$ cat src/rtl/fp_arb_pkg.sv
// Shared definitions for the FP unit arbiter.
// Holds the FSM encoding and default unit latencies.
package fp_arb_pkg;

  typedef enum logic [1:0] {
    IDLE  = 2'd0,
    ISSUE = 2'd1,
    EXEC  = 2'd2,
    DONE  = 2'd3
  } state_e;

  localparam int FP_ADD_LAT = 10;
  localparam int FP_MUL_LAT = 10;
  localparam int FP_CMP_LAT = 10;

endpackage

$ cat src/rtl/fp_rr_pick.sv
// Round-robin selector: first set req bit at or above ptr, wrapping.
// Purely combinational; returns one-hot owner and its index.
module fp_rr_pick #(
  parameter int NUM_REQ = 3,
  parameter int IDX_W   = 2
) (
  input  logic [NUM_REQ-1:0] req,
  input  logic [IDX_W-1:0]   ptr,
  output logic [NUM_REQ-1:0] owner_oh,
  output logic [IDX_W-1:0]   owner_idx
);

  function automatic int slot(
    input logic [IDX_W-1:0] p,
    input int               k
  );
    return (int'(p) + k) % NUM_REQ;
  endfunction

  // Scan farthest-first so the nearest hit overwrites the rest.
  always_comb begin
    owner_oh  = '0;
    owner_idx = '0;
    for (int k = NUM_REQ - 1; k >= 0; k--) begin
      if (req[slot(ptr, k)]) begin
        owner_oh               = '0;
        owner_oh[slot(ptr, k)] = 1'b1;
        owner_idx              = IDX_W'(slot(ptr, k));
      end
    end
  end

endmodule

$ cat src/rtl/fp_unit_arbiter.sv
// Shares one multi-cycle FP unit between NUM_REQ stage controllers.
// FP_ARB_FIXED_PRIORITY_EN: lowest-index requester wins, no pointer.
module fp_unit_arbiter
  import fp_arb_pkg::*;
#(
  parameter int NUM_REQ    = 3,
  parameter int DATA_WIDTH = 32,
  parameter int OP_LATENCY = FP_ADD_LAT,
  parameter int CNT_WIDTH  = 4
) (
  input  logic                          clk,
  input  logic                          rst_n,
  input  logic [NUM_REQ-1:0]            req,
  input  logic [NUM_REQ*DATA_WIDTH-1:0] op_a_i,
  input  logic [NUM_REQ*DATA_WIDTH-1:0] op_b_i,
  output logic [NUM_REQ-1:0]            gnt,
  output logic [NUM_REQ-1:0]            done,
  output logic [DATA_WIDTH-1:0]         result_o,
  output logic                          fu_en,
  output logic [DATA_WIDTH-1:0]         fu_a,
  output logic [DATA_WIDTH-1:0]         fu_b,
  input  logic [DATA_WIDTH-1:0]         fu_result,
  output logic                          busy
);

  localparam int IDX_W = (NUM_REQ > 1) ? $clog2(NUM_REQ) : 1;

  state_e               state;
  state_e               state_nx;
  logic [NUM_REQ-1:0]   own_oh;
  logic [IDX_W-1:0]     own_idx;
  logic [NUM_REQ-1:0]   pick_oh;
  logic [IDX_W-1:0]     pick_idx;
  logic [CNT_WIDTH-1:0] cnt;
  logic                 last;

  assign last = (cnt == CNT_WIDTH'(OP_LATENCY - 1));

`ifdef FP_ARB_FIXED_PRIORITY_EN
  always_comb begin
    pick_oh  = '0;
    pick_idx = '0;
    for (int k = NUM_REQ - 1; k >= 0; k--) begin
      if (req[k]) begin
        pick_oh    = '0;
        pick_oh[k] = 1'b1;
        pick_idx   = IDX_W'(k);
      end
    end
  end
`else
  logic [IDX_W-1:0] ptr;

  fp_rr_pick #(
    .NUM_REQ (NUM_REQ),
    .IDX_W   (IDX_W)
  ) u_pick (
    .req       (req),
    .ptr       (ptr),
    .owner_oh  (pick_oh),
    .owner_idx (pick_idx)
  );

  always_ff @(posedge clk or negedge rst_n) begin
    if (!rst_n) begin
      ptr <= '0;
    end else if (state == DONE) begin
      ptr <= (own_idx == IDX_W'(NUM_REQ - 1))
           ? '0 : own_idx + IDX_W'(1);
    end
  end
`endif

  always_ff @(posedge clk or negedge rst_n) begin
    if (!rst_n) state <= IDLE;
    else        state <= state_nx;
  end

  always_comb begin
    state_nx = state;
    gnt      = '0;
    done     = '0;
    fu_en    = 1'b0;
    busy     = 1'b0;
    unique case (state)
      IDLE: begin
        if (|req) state_nx = ISSUE;
      end
      ISSUE: begin
        gnt      = own_oh;
        busy     = 1'b1;
        state_nx = EXEC;
      end
      EXEC: begin
        gnt   = own_oh;
        busy  = 1'b1;
        fu_en = 1'b1;
        if (last) state_nx = DONE;
      end
      DONE: begin
        gnt      = own_oh;
        done     = own_oh;
        busy     = 1'b1;
        state_nx = IDLE;
      end
    endcase
  end

  // Operands are taken from the registered owner, never straight from req.
  always_ff @(posedge clk or negedge rst_n) begin
    if (!rst_n) begin
      own_oh   <= '0;
      own_idx  <= '0;
      cnt      <= '0;
      fu_a     <= '0;
      fu_b     <= '0;
      result_o <= '0;
    end else begin
      if (state == IDLE && |req) begin
        own_oh  <= pick_oh;
        own_idx <= pick_idx;
      end
      if (state == ISSUE) begin
        cnt  <= '0;
        fu_a <= op_a_i[int'(own_idx)*DATA_WIDTH +: DATA_WIDTH];
        fu_b <= op_b_i[int'(own_idx)*DATA_WIDTH +: DATA_WIDTH];
      end
      if (state == EXEC) begin
        cnt <= cnt + CNT_WIDTH'(1);
        if (last) result_o <= fu_result;
      end
    end
  end

endmodule

$ cat config.mk
export PLATFORM = ihp-sg13g2
export DESIGN_NAME = fp_unit_arbiter
export DESIGN_NICKNAME = d
export VERILOG_FILES = /design/src/rtl/fp_arb_pkg.sv /design/src/rtl/fp_rr_pick.sv /design/src/rtl/fp_unit_arbiter.sv
export SDC_FILE = /design/constraint.sdc
export NUM_CORES = 1
export LEC_CHECK = 0
export ABC_AREA = 1
export BUFFER_PORTS_ARGS = -buffer_cell sg13g2_buf_2
export CORE_MARGIN = 20
export CORE_UTILIZATION = 40
export CTS_CLUSTER_SIZE = 6
export DETAILED_ROUTE_END_ITERATION = 16
export PLACE_DENSITY = 0.88
export SLEW_MARGIN = 20
export SYNTH_ARGS = -nofsm -noshare
export SYNTH_HDL_FRONTEND = slang
export SYNTH_SLANG_ARGS = --single-unit
$ cat constraint.sdc
create_clock -name clk -period 0.8 [get_ports clk]
set_input_delay 0.04 -clock clk [delete_from_list [all_inputs] [get_ports clk]]
set_output_delay 0.04 -clock clk [all_outputs]
set_load 0.01 [all_outputs]
* Word level (Yosys, flattened, before mapping)
Cells that the tools add are included.
** Word-level totals
- Register bits :: 109
- Input bits :: 229
- Word-level logic and storage cells :: 71
** Operators by class
- $add $sub $neg :: 4
- Div/mod/pow operators :: 3
- Order comparisons :: 6
- Equality and inequality tests :: 7
- Shift operators :: 2
- Mux-type cells :: 31
- Reduce and logical (&&, ||, !) cells :: 10
** Operators by type and width (count)
- indexed part select 96 x 8 -> 32 bit :: 2
- greater-or-equal comparator 32 x 1 -> 1 bit, second input constant :: 3
- < comparator 32 x 4 -> 1 bit, second input constant :: 3
- remainder unit 32 x 3 -> 32 bit, second input constant :: 2
- remainder unit 3 x 3 -> 32 bit, second input constant :: 1
- two-way mux 3 bit :: 5
- two-way mux 2 bit :: 6
- two-way mux 1 bit :: 11
- two-way mux 4 bit :: 2
- one-hot mux 2 bit (4 select lines) :: 1
- binary-select mux 1 bit (select 2 bit) :: 3
- demux 1 bit (select 2 bit) :: 3
- == test 2 bit, second input constant :: 3
- OR reduction 3 bit :: 2
- adder 4 x 1 -> 4 bit, second input constant :: 1
- == test 4 bit, second input constant :: 1
- logical AND 1 bit :: 4
- != test 2 bit, second input constant :: 2
- AND reduction 2 bit :: 2
- adder 2 x 1 -> 3 bit, second input constant :: 1
- adder 2 x 2 -> 3 bit, second input constant :: 1
- adder 2 x 1 -> 2 bit, second input constant :: 1
- == test 2 x 1 -> 1 bit, second input constant :: 1
- logical NOT 2 bit :: 1
- nonzero test 2 bit :: 1

* Longest topological paths before layout
Gate-level depths: netlist (run 1).
- Depth after elaboration :: 9
- Mapped depth :: 7
- Depth with buffers taken out :: 7

* Cells and area by module
Synthesis (run 1) repeated with hierarchy kept, for this count alone.
** Second synthesis, totals
- Cell total of the unflattened synthesis :: 869
- Area, all modules :: 11866.2 sq um
** Modules (own cells, without submodules)
- fp_unit_arbiter :: times used 1, cells each 848, area an instance 11690.2 sq um, seq. area each 5339.8 sq um
- fp_rr_pick :: times used 1, cells each 21, area an instance 176.0 sq um, seq. area each 0.0 sq um

* Worst setup path after synthesis (run 1)
No wires, ideal clock.
- Path type :: register to register
- Start :: register state[1]
- End :: register result_o[10]
- Arrival time :: 0.775 ns
- Slack :: -0.093 ns
- Stages on the path, launching flop included :: 7
- Buffers on the path :: 2
- Path through :: dfrbpq_1 inv_2 nor2_2 nand4_1 buf_4 buf_16 mux2_1
** Between the ends
- Cells in the longest elaborated chain, start to end :: 2
** RTL lines
- from (decl) :: RTL line fp_unit_arbiter.sv:28 : state_e state;
- from (signal assigned) :: RTL line fp_unit_arbiter.sv:76 : else state <= state_nx;
- == test 2 bit :: RTL line fp_unit_arbiter.sv:128 : if (state == EXEC) begin
- AND reduction 2 bit (no line)
- to (signal assigned) :: RTL line fp_unit_arbiter.sv:130 : if (last) result_o <= fu_result;
- to (decl) :: RTL line fp_unit_arbiter.sv:18 : output logic [DATA_WIDTH-1:0] result_o,
No other way between the ends.
A chain may end at the register's enable or synchronous reset.

* Final worst setup path (run 1)
- Start :: register state[1]
- End :: register cnt[2]
** Between the ends
- Cells in the longest elaborated chain, start to end :: 2
- Elaborated cells between the ends (all ways) :: 4
** RTL lines
- == test 2 bit / == test 2 x 1 -> 1 bit (equally long branches) :: RTL line fp_unit_arbiter.sv:128, fp_unit_arbiter.sv:123
- two-way mux 4 bit / nonzero test 2 bit (equally long branches)
- to (signal assigned) :: RTL line fp_unit_arbiter.sv:129 : cnt <= cnt + CNT_WIDTH'(1);
- to (decl) :: RTL line fp_unit_arbiter.sv:34 : logic [CNT_WIDTH-1:0] cnt;
Several ways; a longest one is shown, not always the timed one.

==> results list, run 1 <==
* Post-synthesis instance area: roughly 0.0092 mm²
* Arrival time at the worst endpoint: 1.21 ns
- CTS built an H-tree with a depth of 4.
- Layout Cell Area excl Fill: between 0.015 and 0.02 mm²
- Entering global routing, the biggest net connects 17 pins.
* Fraction of layout cells with a size suffix above 1: 0.4540
- Among cell families on the critical path, the largest total delay comes from buffers and inverters.
* Final routed wirelength across all metal layers: around 47000 µm
- Core area: ~0.022 mm²
- Number of antenna violations at the first check in global routing: 0
* CTS buffer count: 17
* Crit. End Element: flop
* Synth top area cells: sg13g2_dfrbpq_1 (57%), sg13g2_a22oi_1 (15%), sg13g2_a21oi_1 (7.1%), sg13g2_mux2_1 (6.7%), sg13g2_inv_1 (4.3%)
* Register-to-register setup slack: -0.24 ns
- Register area share after synthesis: 0.5722
- The flow inserted 0 tap cells.
* Max Fclk: just under 1 GHz
- Signal routing reaches up to Metal5.
- Setup repair after global routing could not meet its margin everywhere.
* Final net count: roughly 1400
* Failing checks: fanout limit, setup timing
* Count of port buffers added during placement: ~330
* Ports: approximately 330
- The number of max-fanout violations in the final report is 1.
* Pre-Repair DR Iteration Count: 5
- The final count of pins violating max slew came to 0.
- Once detail routing completed, the nets flagged for antenna violations numbered 0.
* All-Layer GR Usage: 0.1582
- For this run the aggregate overflow at the end of global routing stands at 0.
* Worst setup SP type: flop
- Std cell rows: 39
- The first global-routing pass estimated about 60000 µm of wire.
- Using the TritonRoute via totals, the vias-per-cell ratio works out to 6.442.
- Via total after detailed routing: roughly 7600
* Slowest cell on the critical path: sg13g2_dfrbpq_2
- The biggest area contributor in the post-synthesis netlist is sg13g2_dfrbpq_1.
- Detailed routing placed a total of between 10000 and 15000 µm of wire on Metal3.
- For this run, design rule violations remaining after detail routing come to 0.
- The first routing iteration left 876 violations.
- Number of distinct library cells after synthesis: 21
* Min-delay src: op_a_i[31]
- In the final routing, the length of wire on Metal2 measures 25060 µm.
* Clock-pin slew on the worst setup and hold paths: 0.03 ns
* Sink of the worst hold path: fu_a[31]
- 0 antenna diodes ended up in the layout.
* Number of register bits inferred by synthesis: approximately 110
- VDD IR-drop max: 22.49 mV
* Number of global-route vias before repair: between 6000 and 7000
- For this configuration, the core starts out at a cell density of 0.4112.
* Cells on Worst Hold Path: 3
- Max capacitance violation total: 0
* Power Dens Cells: 1647 mW/mm²
- Min Clock Period, post-route: slightly above 1 ns
* Die X: 191.4 µm
* Setup ws final: -0.2351 ns
- Top cell type's share of synthesized area: 0.5722
- Leading cell types in the layout, fill and taps excluded: sg13g2_buf_2 (349), sg13g2_dlygate4sd3_1 (201), sg13g2_a22oi_1 (129)
- Tot Pwr: between 30 and 40 mW
* RR Startpoint: state[1]
* Placement-stage cell area: roughly 0.013 mm²
- Delay contributed by the slowest stage of the critical path: 0.20 ns
* Die H: 191.4 µm
- The tree is rooted in a sg13g2_buf_8.
* Run status: finished with violations
* Worst Max-Slew Pin Slew: roughly 0.18 ns
- The signal on the critical path passes through inv_4 > nor2_2 > buf_1 > buf_8 > nand2_2 > nor2b_2 > buf_1 > buf_1 > o21ai_1.
* Worst Skew: 0.005654 ns
- Standby leakage power: about 470 nW
- In the synthesized netlist, the number of instances is 500.
* Floorplan die area: between 0.03 and 0.04 mm²
- Clock latency on the worst-skew pair, taken at its later pin, is approximately 0.30 ns.
- Share of the cycle needed by the critical path after routing: 1.294
- After synthesis, the mean cell area works out to approximately 18 µm².
- Final Hold Vio Count: 0
* DPL Wire Length: 26070 µm
* Mean routed wirelength per cell: 39.68 µm
- Source of the critical timing path: state[1]
- Setup violations remaining at the end of the flow were counted as 114.
- Relative to the synthesized area, the layout overhead comes to 109.3%.
- TritonCTS built the clock tree.
* Count of yosys warnings during synthesis: 1
- Routed Metal4 length: ~7000 µm
- Counting stages on the worst path, the most repeated cell is sg13g2_buf_1.
* Highest fanout seen on the critical path: 3
* Crit path kind: reg2reg
- Net Count, Synth: between 700 and 800
- Clock sinks: around 110
- Leaving out fill and tap cells, the most frequent cell in the layout is sg13g2_buf_2.
- The congestion estimate from routability-driven global placement came to 0.5859.
- Together, buffers and inverters on the worst path number 5.
- Deepest clock path buffer count: 2
- The worst hold path belongs to the class in2reg.
* R2R depth: 9
- For the worst setup path, the data required time is between 0.9 and 1 ns.
- The worst register-to-register path ends at cnt[2].
- Remaining max-slew budget at the tightest pin: 0.9281
repair_timing:
| item | CTS | global route |
|---|---|---|
| endpoints found under the hold margin | 96 | 6 |
| hold buffers | 194 | 7 |
| gates cloned | 0 | 0 |
| pin swaps | 39 | 51 |
| gates resized for setup | 107 | 93 |
| setup endpoints to repair | 110 | 114 |
| setup buffers | 27 | 13 |
flip-flops by register name, summed over array words and instances (netlist names):
register  cells
fu_a         32
fu_b         32
result_o     32
cnt           4
own_oh        3
ptr           2
state         2
kinds of logic (layout without fill, tap and decap cells):
| logic type | count (synthesis) | in the layout | share of synthesized area |
|---|---|---|---|
| buffers and inverters | 114 | 788 | 0.09605 |
| xor gates and xnor gates | 1 | 1 | 0.001584 |
| DFF | 107 | 107 | 0.5722 |
| AOI/OAI and AO/OA | 204 | 204 | 0.2270 |
| and+or+nand+nor | 40 | 40 | 0.03585 |
| muxes | 34 | 34 | 0.06734 |
report_power, final:
group,switching (mW),internal [mW]
clock network,1.71,3.15
logic,6.58,8.05
registers,1.14,11.0
per-layer routing:
metal / up-vias / GRT usage
Metal1: 3233 / -
Metal4: 7 / 0.04315
Metal2: 3624 / 0.4575
Metal3: 699 / 0.1721
Metal5: - / 0
per-stage QoR:
step                hold slack [ns]    util  TNS, ns  setup slack (ns)  cells
finish                      0.01027  0.8606   -14.99           -0.2351   1174
global route               0.008027  0.8606   -21.92           -0.2811   1174
floorplan                    0.1370       -   -2.245          -0.07760    500
CTS                        -0.02115  0.8206   -8.240           -0.1371   1158
global placement             0.2317  0.5936   -6.230          -0.09563    908
detailed placement           0.2326  0.5936   -9.502           -0.1583    908
layout make-up:
| cell class | count | area [µm²] |
|---|---|---|
| Clock buffer | 27 | 821.9 |
| Clock inverter | 5 | 27.22 |
| Fill cell | 625 | 3106 |
| Inverter | 74 | 411.9 |
| Multi-Input combinational cell | 279 | 3417 |
| Sequential cell | 107 | 5249 |
| Timing Repair Buffer | 682 | 9257 |
cell usage after synthesis, drive strengths merged:
cell type    n
nand2       13
dfrbpq     107
xnor2        1
a22oi      129
o21ai        3
inv         74
nor2b        4
nand3b       1
nand4        1
a21oi       72
nand2b       1
buf         40
mux2        34
nor2        17
nand3        3
worst max-delay path by stage:
stage | to | slack [ns] | cells after the start
finish | cnt[2] | -0.24 | 9
global route | cnt[2] | -0.28 | 9
CTS | result_o[5] | -0.14 | 6
detailed placement | fu_a[18] | -0.16 | 6
global placement | fu_a[7] | -0.1 | 6
floorplan | result_o[10] | -0.08 | 6
worst reg2reg max path: stages, from the launching register on:
cell	delay (ns)
sg13g2_dfrbpq_2	0.20
sg13g2_inv_4	0.03
sg13g2_nor2_2	0.08
sg13g2_buf_1	0.10
sg13g2_buf_8	0.08
sg13g2_nand2_2	0.07
sg13g2_nor2b_2	0.10
sg13g2_buf_1	0.11
sg13g2_buf_1	0.07
sg13g2_o21ai_1	0.07
Power figures use the tool's default switching activity.
==> inputs of run 2 (changes only) <==
--- a/config.mk
+++ b/config.mk
@@ -7,3 +7,2 @@
 export LEC_CHECK = 0
-export ABC_AREA = 1
 export BUFFER_PORTS_ARGS = -buffer_cell sg13g2_buf_2
@@ -13,3 +12,3 @@
 export DETAILED_ROUTE_END_ITERATION = 16
-export PLACE_DENSITY = 0.88
+export PLACE_DENSITY = 0.86
 export SLEW_MARGIN = 20
@@ -18 +17,2 @@
 export SYNTH_SLANG_ARGS = --single-unit
+export TNS_END_PERCENT = 5
--- a/constraint.sdc
+++ b/constraint.sdc
@@ -3,2 +3,2 @@
 set_output_delay 0.04 -clock clk [all_outputs]
-set_load 0.01 [all_outputs]
+set_load 0.1 [all_outputs]
==> results list, run 2 <==
- Via total after detailed routing: 6258 (-17%)
- The register share of total power is 0.315 (-0.068).
* Worst Skew: 0.01008 ns (+0.004425 ns)
- The final critical path time including I/O delays and setup is 1.034 ns (-0.0005970 ns).
- The combinational power share is 0.558 (+0.095).
* Crit path kind: reg2out
* Later-pin clock latency in the skew report: 0.30 ns (about the same)
- Count of port buffers added during placement: 332 (unchanged)
- Placed Cells: 914 (+0.66%)
* Clock share of power: 0.127 (-0.027)
- Register-to-register setup slack: -0.21 ns (+0.03 ns)
* Post-synthesis instance area: 0.009947 mm² (+8.5%)
- The iteration-0 DRC count of the detailed router is 404 (-54%).
- The library cell used most frequently in the layout, excluding fill and tap cells, is sg13g2_buf_2.
* Pre-Repair DR Iteration Count: 4 (-1)
- Count of non-filler cells in the finished layout: 1058 (-9.9%)
- The initial core utilization is 0.4076 (-0.003589).
* Syn avg cell area: 19.74 µm² (+7.7%)
- The number of cells on the worst hold path was 3 (unchanged).
- Fraction of layout cells with a size suffix above 1: 0.4376 (-0.01639)
- The worst register-to-register path begins at state[1].
- DPL Wire Length: 24650 µm (-5.5%)
- The areal power density over the cells is 2164 mW/mm² (+31%).
- The area share of the leading cell type in the synthesized netlist came to 0.5271 (-0.04503).
- The data required time at the worst endpoint is 0.76 ns (-0.21 ns).
* # diodes: 0 (unchanged)
- The proportion of total power due to net switching was 0.4222 (+0.1238).
- The setup-violating endpoint count in the final report came to 111 (-2.6%).
- The endpoint arrival time on the critical path was 0.99 ns (-0.22 ns).
- The post-route fraction of the period consumed by the critical path is 1.293 (about the same).
* Number of register bits inferred by synthesis: 107 (unchanged)
* VDD IR-drop max: 22.07 mV (-1.8%)
- Wire length of the first global-routing pass: 49700 µm (-20%)
- The maximum clock insertion buffer count is 2 (unchanged).
- The number of max-fanout violations in the final report was 1 (unchanged).
- Crit. End Element: primary output
- Number of distinct library cells after synthesis: 26 (+24%)
- The internal power summed over all cells was 21.67 mW (-2.2%).
* Worst setup SP type: flop
* Placement-stage cell area: 0.01419 mm² (+7.2%)
* Max capacitance violation total: 0 (unchanged)
- Core area: 0.02440 mm² (+9.5%)
- In the final layout, the registers with the most flip-flops are fu_a: 32 flops, fu_b: 32 flops, result_o: 32 flops.
* Min-delay src: op_b_i[61]
- Vias per cell: 5.915 (-8.2%)
- Most used flip-flop cell after synthesis: sg13g2_dfrbpq_1
- The via count of the first global-routing pass was 6312 (-9.7%).
- CTS buffer count: 17 (unchanged)
- Fill count: 985 (+58%)
- The total congestion overflow is 0 (unchanged).
* Buffer type at the clock tree root: sg13g2_buf_8
- The count of yosys warnings during synthesis is 1 (unchanged).
* Standby leakage power: 654.4 nW (+38%)
- R2R depth: 5 (-4)
- Worst reg2reg endpoint: result_o[19]
* Ports: 333 (unchanged)
* Clock tree from TritonCTS: built
- Leading cell types in the layout, fill and taps excluded: sg13g2_buf_2 (310), sg13g2_dfrbpq_1 (103), sg13g2_mux2_1 (98)
- Synth top area cells: sg13g2_dfrbpq_1 (53%), sg13g2_mux2_1 (18%), sg13g2_a22oi_1 (7.2%), sg13g2_o21ai_1 (6.4%), sg13g2_nand2_1 (5.0%)
- Die X: 197.7 µm (+3.3%)
- The total number of H-tree levels came to 4 (unchanged).
- The sink count of the clock tree is 107 (unchanged).
- The worst setup margin was -0.2345 ns (+0.0005970 ns).
- Biggest area consumer among synthesized cells: sg13g2_dfrbpq_1
- Final routed wirelength across all metal layers: 35100 µm (-25%)
- The worst slew margin relative to its limit came to 0.8943 (-0.03379).
* Number of antenna violations at the first check in global routing: 0 (unchanged)
- The total nets after synthesis is 733 (+0.55%).
- Layout Cell Area excl Fill: 0.01733 mm² (-9.7%)
- Max Fclk: 0.9667 GHz (about the same)
* Gpl congestion: 0.6193 (+5.7%)
- All-Layer GR Usage: 0.1145 (-0.04364)
- Count of final max-slew check failures: 0 (unchanged)
- Most common cell in the synthesized netlist: sg13g2_dfrbpq_1
- The chip height came to 197.7 µm (+3.3%).
- The remaining antenna violation count came to 0 (unchanged).
- Floorplan die area: 0.03908 mm² (+6.7%)
- Number of design rule violations left after detail routing: 0 (unchanged)
- Area growth syn-to-layout: 74.24%
- The critical path ends at gnt[2].
- Sorting the synthesized cells by how often they occur yields sg13g2_dfrbpq_1 (107), sg13g2_mux2_1 (98), sg13g2_o21ai_1 (70).
- Tracing the worst setup path back leads to its startpoint at state[0].
- Worst Max-Slew Pin Slew: 0.2650 ns (+0.08472 ns)
* Largest net degree at the start of global routing: 17 (unchanged)
- The site row count came to 41 (+5.1%).
- Unrepaired setup endpoints after global routing: true
- Highest fanout seen on the critical path: 4 (+1)
* Failing checks: fanout limit, setup timing
- Worst hold-check path type: in2reg
* Mean routed wirelength per cell: 33.17 µm (-16%)
* Tap Cells: 0 (unchanged)
* Final Hold Vio Count: 0 (unchanged)
- Final net count: 1274 (-8.3%)
* Clock-pin slew on the worst setup and hold paths: 0.03 ns (about the same)
* Register area share after synthesis: 0.5271 (-0.04503)
* Sw Pwr: 15.84 mW (+68%)
- Cells after synthesis: 504 (+0.80%)
- Run status: finished with violations
## run 2: cell types whose count changed after synthesis, sizes merged, moves of 8 or more
cell and delta:
and2 +8, inv -67, nor2 -8, o21ai +67
a21oi -67, nand2 +55, mux2 +64, a22oi -63
## run 2: cell families after synthesis
| logic type | synth area share |
|---|---|
| AOI/OAI and AO/OA | 0.1443 |
| xor gates and xnor gates | 0.002919 |
| buffers and inverters | 0.06587 |
| DFF | 0.5271 |
| muxes | 0.1788 |
| and+or+nand+nor | 0.08101 |
## run 2: power by group through the flow
stage                     Combinational [mW]  Clock (mW)  Sequential (mW)
after floorplan                         5.64           0             19.3
after global placement                  18.6           0             11.7
after detailed placement                18.9           0             11.8
after CTS                               19.8        4.79             11.7
after global routing                    21.8        5.02             12.0
final                                   20.9        4.77             11.8
## run 2: area by class of cell
class	instances	area (µm²)	area share
clock buffer	27	821.9	0.04742
clock inverter	5	27.22	0.001570
inverter	7	45.36	0.002617
multi-input combinational	345	4091	0.2361
sequential	107	5249	0.3029
timing repair buffer	567	7096	0.4094
## run 2: worst min-delay path by stage
stage	end	slack (ns)
after global placement	result_o[8]	0.23
after detailed placement	result_o[31]	0.23
after CTS	fu_b[29]	0.002
after global routing	fu_b[29]	0.01
after floorplan	cnt[0]	0.14
final	fu_b[29]	0.03
## run 2: worst max-delay path, cell delays in order (launching register included)
cell,delay [ns]
sg13g2_dfrbpq_2,0.20
sg13g2_buf_8,0.08
sg13g2_nor2_2,0.11
sg13g2_inv_4,0.05
sg13g2_buf_8,0.07
sg13g2_and2_2,0.10
sg13g2_buf_16,0.09
## run 2: what timing repair did
item | 4_1_cts | 5_1_grt
gates resized for setup | 47 | 75
setup buffers | 11 | 6
hold buffers | 96 | 1
gates cloned | 0 | 0
endpoints found under the setup margin | 111 | 161
pin swaps | 16 | 21
endpoints found under the hold margin | 95 | 2
## run 2: metrics by stage
step	power, mW	utilization	hold WS (ns)	setup WS, ns	setup TNS, ns
after floorplan	24.90	-	0.1370	-0.1929	-4.773
after global placement	30.24	0.5805	0.2312	-0.1290	-10.00
after detailed placement	30.62	0.5814	0.2336	-0.2020	-12.14
after CTS	36.29	0.6918	0.001778	-0.2350	-13.47
after global routing	38.84	0.7103	0.01267	-0.3111	-20.90
final	37.50	0.7103	0.02563	-0.2345	-13.61
## run 2: per-layer routing
layer / vias up / wire [µm] / part of all wire / global-route usage
Metal5: - / 0 / 0 / 0
Metal4: 0 / 2158 / 0.061 / 0.009246
Metal3: 278 / 12840 / 0.37 / 0.1514
Metal2: 2967 / 20100 / 0.57 / 0.3183
Metal1: 3013 / - / - / -
==> inputs of run 3 (changes only) <==
- PLACE_DENSITY: 0.86 -> 0.85
- SYNTH_HIERARCHICAL: not set -> 1
==> results list, run 3 <==
- Number of register bits inferred by synthesis: 109 (+1.9%)
- Mean routed wirelength per cell: 33.08 µm (-0.28%)
- The worst setup margin came to -0.2413 ns (-0.006773 ns).
- Most common cell in the synthesized netlist: sg13g2_dfrbpq_1
* Worst setup SP type: flop
* Synth top area cells: sg13g2_dfrbpq_1 (51%), sg13g2_mux2_1 (17%), sg13g2_a22oi_1 (6.6%), sg13g2_nand2b_1 (6.0%), sg13g2_a21oi_1 (5.8%)
- Internal Dissipation: 20.85 mW (-3.8%)
* Fill count: 1048 (+6.4%)
- Setup repair after global routing could not meet its margin everywhere.
- The worst register-to-register path ends at result_o[18].
- Standby leakage power: 726.3 nW (+11%)
* # diodes: 0 (unchanged)
* Setup violations, final: 111 (unchanged)
* Placed Cells: 968 (+5.9%)
- The iteration-0 DRC count of the detailed router was 372 (-7.9%).
- The number of cells produced by synthesis came to 573 (+14%).
* Switching part of the total power: 0.4240 (+0.001778)
- Min Clock Period, post-route: 1.041 ns (+0.006773 ns)
- The core area was 0.02568 mm² (+5.2%).
* Antenna-violating nets left: 0 (unchanged)
- Largest net degree at the start of global routing: 17 (unchanged)
* DPL Wire Length: 25580 µm (+3.8%)
- The post-route non-filler standard cell count is 1097 (+3.7%).
- The count of yosys warnings during synthesis came to 4 (+3).
* Register area share after synthesis: 0.5076 (-0.01951)
* Share of the cycle needed by the critical path after routing: 1.302 (+0.008466)
* Gpl congestion: 0.6277 (+1.4%)
- The worst setup path is captured at a flop.
* Wire length of the first global-routing pass: 51620 µm (+3.9%)
- Min-delay src: op_a_i[12]
- The count of cells along the worst register-to-register path is 6 (+1).
- The final non-filler cell area came to 0.01749 mm² (+0.91%).
- The total congestion overflow is 0 (unchanged).
- CTS buffer count: 17 (unchanged)
- Register-to-register setup slack: -0.24 ns (-0.03 ns)
* Delay contributed by the slowest stage of the critical path: 0.19 ns (about the same)
- The initial core utilization is 0.4097 (+0.002063).
- Worst Skew: 0.007866 ns (-0.002214 ns)
- The number of antenna violations at the first check in global routing came to 0 (unchanged).
- Clock share of power: 0.127 (about the same)
* Remaining max-slew budget at the tightest pin: 0.9063 (+0.01201)
- The number of placed I/O pins is 333 (unchanged).
- Slowest cell on the critical path: sg13g2_dfrbpq_2
- The startpoint identified for the worst register-to-register timing path is state[0].
- The maximum clock insertion buffer count is 2 (unchanged).
- Clock-pin slew on the worst setup and hold paths: 0.03 ns (about the same)
- The largest registers in the layout are fu_a: 32 flops, fu_b: 32 flops, result_o: 32 flops.
- Part of the total power dissipated in combinational logic: 0.546 (-0.012)
- Clock sinks: 109 (+1.9%)
- Std cell rows: 42 (+2.4%)
- Most used flip-flop cell after synthesis: sg13g2_dfrbpq_1
* Final net count: 1325 (+4.0%)
- Die X: 202.2 µm (+2.3%)
- All-Layer GR Usage: 0.1126 (-0.001944)
- VDD IR-drop max: 32.30 mV (+46%)
- The distinct cell type count of the synthesized netlist came to 25 (-3.8%).
* Commonest non-fill, non-tap cell in the layout: sg13g2_buf_2
- Count of final max-slew check failures: 0 (unchanged)
* Clock tree from TritonCTS: built
- Top cell type's share of synthesized area: 0.5076 (-0.01951)
- The total number of H-tree levels was 4 (unchanged).
- The final wirelength was 36290 µm (+3.4%).
* Net Count, Synth: 802 (+9.4%)
- Crit path kind: reg2reg
- The detailed-router iteration count before antenna repair came to 4 (unchanged).
* Worst Max-Slew Pin Slew: 0.2349 ns (-0.03012 ns)
* Placement-stage cell area: 0.01451 mm² (+2.3%)
- In this run the clock root is driven by a sg13g2_buf_8.
* Top post-synthesis cells by count: sg13g2_dfrbpq_1 (109), sg13g2_mux2_1 (101), sg13g2_inv_1 (70)
- CP Data Required Time: 0.98 ns (+0.22 ns)
- Max-fanout violation count: 1 (unchanged)
- Via total after detailed routing: 6367 (+1.7%)
* Floorplan die area: 0.04088 mm² (+4.6%)
- The switching power summed over all nets came to 15.35 mW (-3.1%).
* Power Dens Cells: 2070 mW/mm² (-4.3%)
- The register share of total power came to 0.327 (+0.012).
- The top fanout value on the critical path is 7 (+3).
- The worst hold path belongs to the class in2reg.
* Tap Cells: 0 (unchanged)
- The port buffer count is 332 (unchanged).
* Max Fclk: 0.9604 GHz (-0.65%)
- The share of cells above drive strength 1 was 0.4239 (-0.01373).
* Arrival time at the worst endpoint: 1.22 ns (+0.23 ns)
- In the layout the commonest cells are sg13g2_buf_2 (334), sg13g2_dfrbpq_1 (106), sg13g2_mux2_1 (101), sg13g2_dlygate4sd3_1 (101), sg13g2_inv_1 (72).
- Later-pin clock latency in the skew report: 0.30 ns (about the same)
- Die H: 202.2 µm (+2.3%)
* Sink of the worst hold path: fu_a[12]
- The number of endpoints with negative hold slack in the final report was 0 (unchanged).
* Number of design rule violations left after detail routing: 0 (unchanged)
* Area growth syn-to-layout: 66.22%
- Crit path cell chain: buf_2 > nand2b_2 > nand3b_1 > buf_8 > buf_1 > mux2_1
* Failing checks: fanout limit, setup timing
* Cells on Worst Hold Path: 4 (+1)
* Number of global-route vias before repair: 6375 (+1.0%)
- Vias per cell: 5.804 (-1.9%)
- Run status: finished with violations
- Syn avg cell area: 18.36 µm² (-7.0%)
- Max capacitance violation total: 0 (unchanged)
* Post-synthesis instance area: 0.01052 mm² (+5.8%)
* Biggest area consumer among synthesized cells: sg13g2_dfrbpq_1
[run 3: area by class of cell]
type | count | area [µm²] | area share
Timing Repair Buffer | 551 | 6662 | 0.3810
Inverter | 70 | 386.5 | 0.02210
Sequential cell | 109 | 5345 | 0.3056
Clock inverter | 3 | 16.33 | 0.0009337
Multi-Input combinational cell | 347 | 4329 | 0.2475
Clock buffer | 17 | 749.3 | 0.04285
[run 3: kinds of logic (layout without fill, tap and decap cells)]
logic type             Yosys count  count (layout)  synth area share
flip-flops                     109             109            0.5076
buffers and inverters          117             641           0.09297
AND/OR/NAND/NOR                104             104           0.09107
multiplexers                   101             101            0.1742
AO/OA/AOI/OAI                  142             142            0.1341
[run 3: what timing repair did]
action	in CTS	in global routing
gates resized for setup	26	73
hold buffers	99	2
setup buffers	6	3
cloned	0	0
setup endpoints to repair	113	144
pin swaps	2	6
hold endpoints to repair	100	1
[run 3: stage by stage]
stage               setup slack [ns]  TNS (ns)  hold slack (ns)  total power [mW]  utilization
finish                       -0.2413    -17.12          0.03585             36.20       0.6810
CTS                          -0.2255    -18.92         0.001083             35.25       0.6640
detailed placement           -0.1494    -10.96           0.2329             29.91       0.5649
global route                 -0.2869    -22.08          0.02009             37.50       0.6810
global placement             -0.1151    -7.407           0.2322             29.60       0.5649
floorplan                    -0.1930    -8.651           0.1370             24.84            -
[run 3: critical path, delay by kind of cell (launching register included)]
family / cells / cell delay, ns
buffers and inverters: 3 / 0.32
AND/OR/NAND/NOR: 2 / 0.26
flip-flops: 1 / 0.19
multiplexers: 1 / 0.15
[run 3: layer usage]
layer,track usage,vias up,share of wire,wire [µm]
Metal1,-,3096,-,-
Metal2,0.3083,2985,0.56,20480
Metal3,0.1550,284,0.38,13660
Metal4,0.005472,2,0.059,2141
Metal5,0,-,0.00036,13
[run 3: power by group through the flow]
stage                     logic (mW)  registers, mW  clock network [mW]
after floorplan                 5.60           19.2                   0
after global placement          17.9           11.7                   0
after detailed placement        18.1           11.8                   0
after CTS                       18.9           11.7                4.64
after global routing            20.7           12.0                4.84
final                           19.8           11.8                4.60
[run 3: worst max path at each step]
stage	slack [ns]	from	to	cells after the start
2_1_floorplan	-0.19	state[1]	cnt[3]	4
6_report	-0.24	state[0]	result_o[18]	6
5_1_grt	-0.29	state[0]	gnt[0]	6
3_5_place_dp	-0.15	own_idx[0]	fu_a[23]	5
3_3_place_gp	-0.12	state[1]	fu_b[7]	5
4_1_cts	-0.23	state[1]	done[2]	5
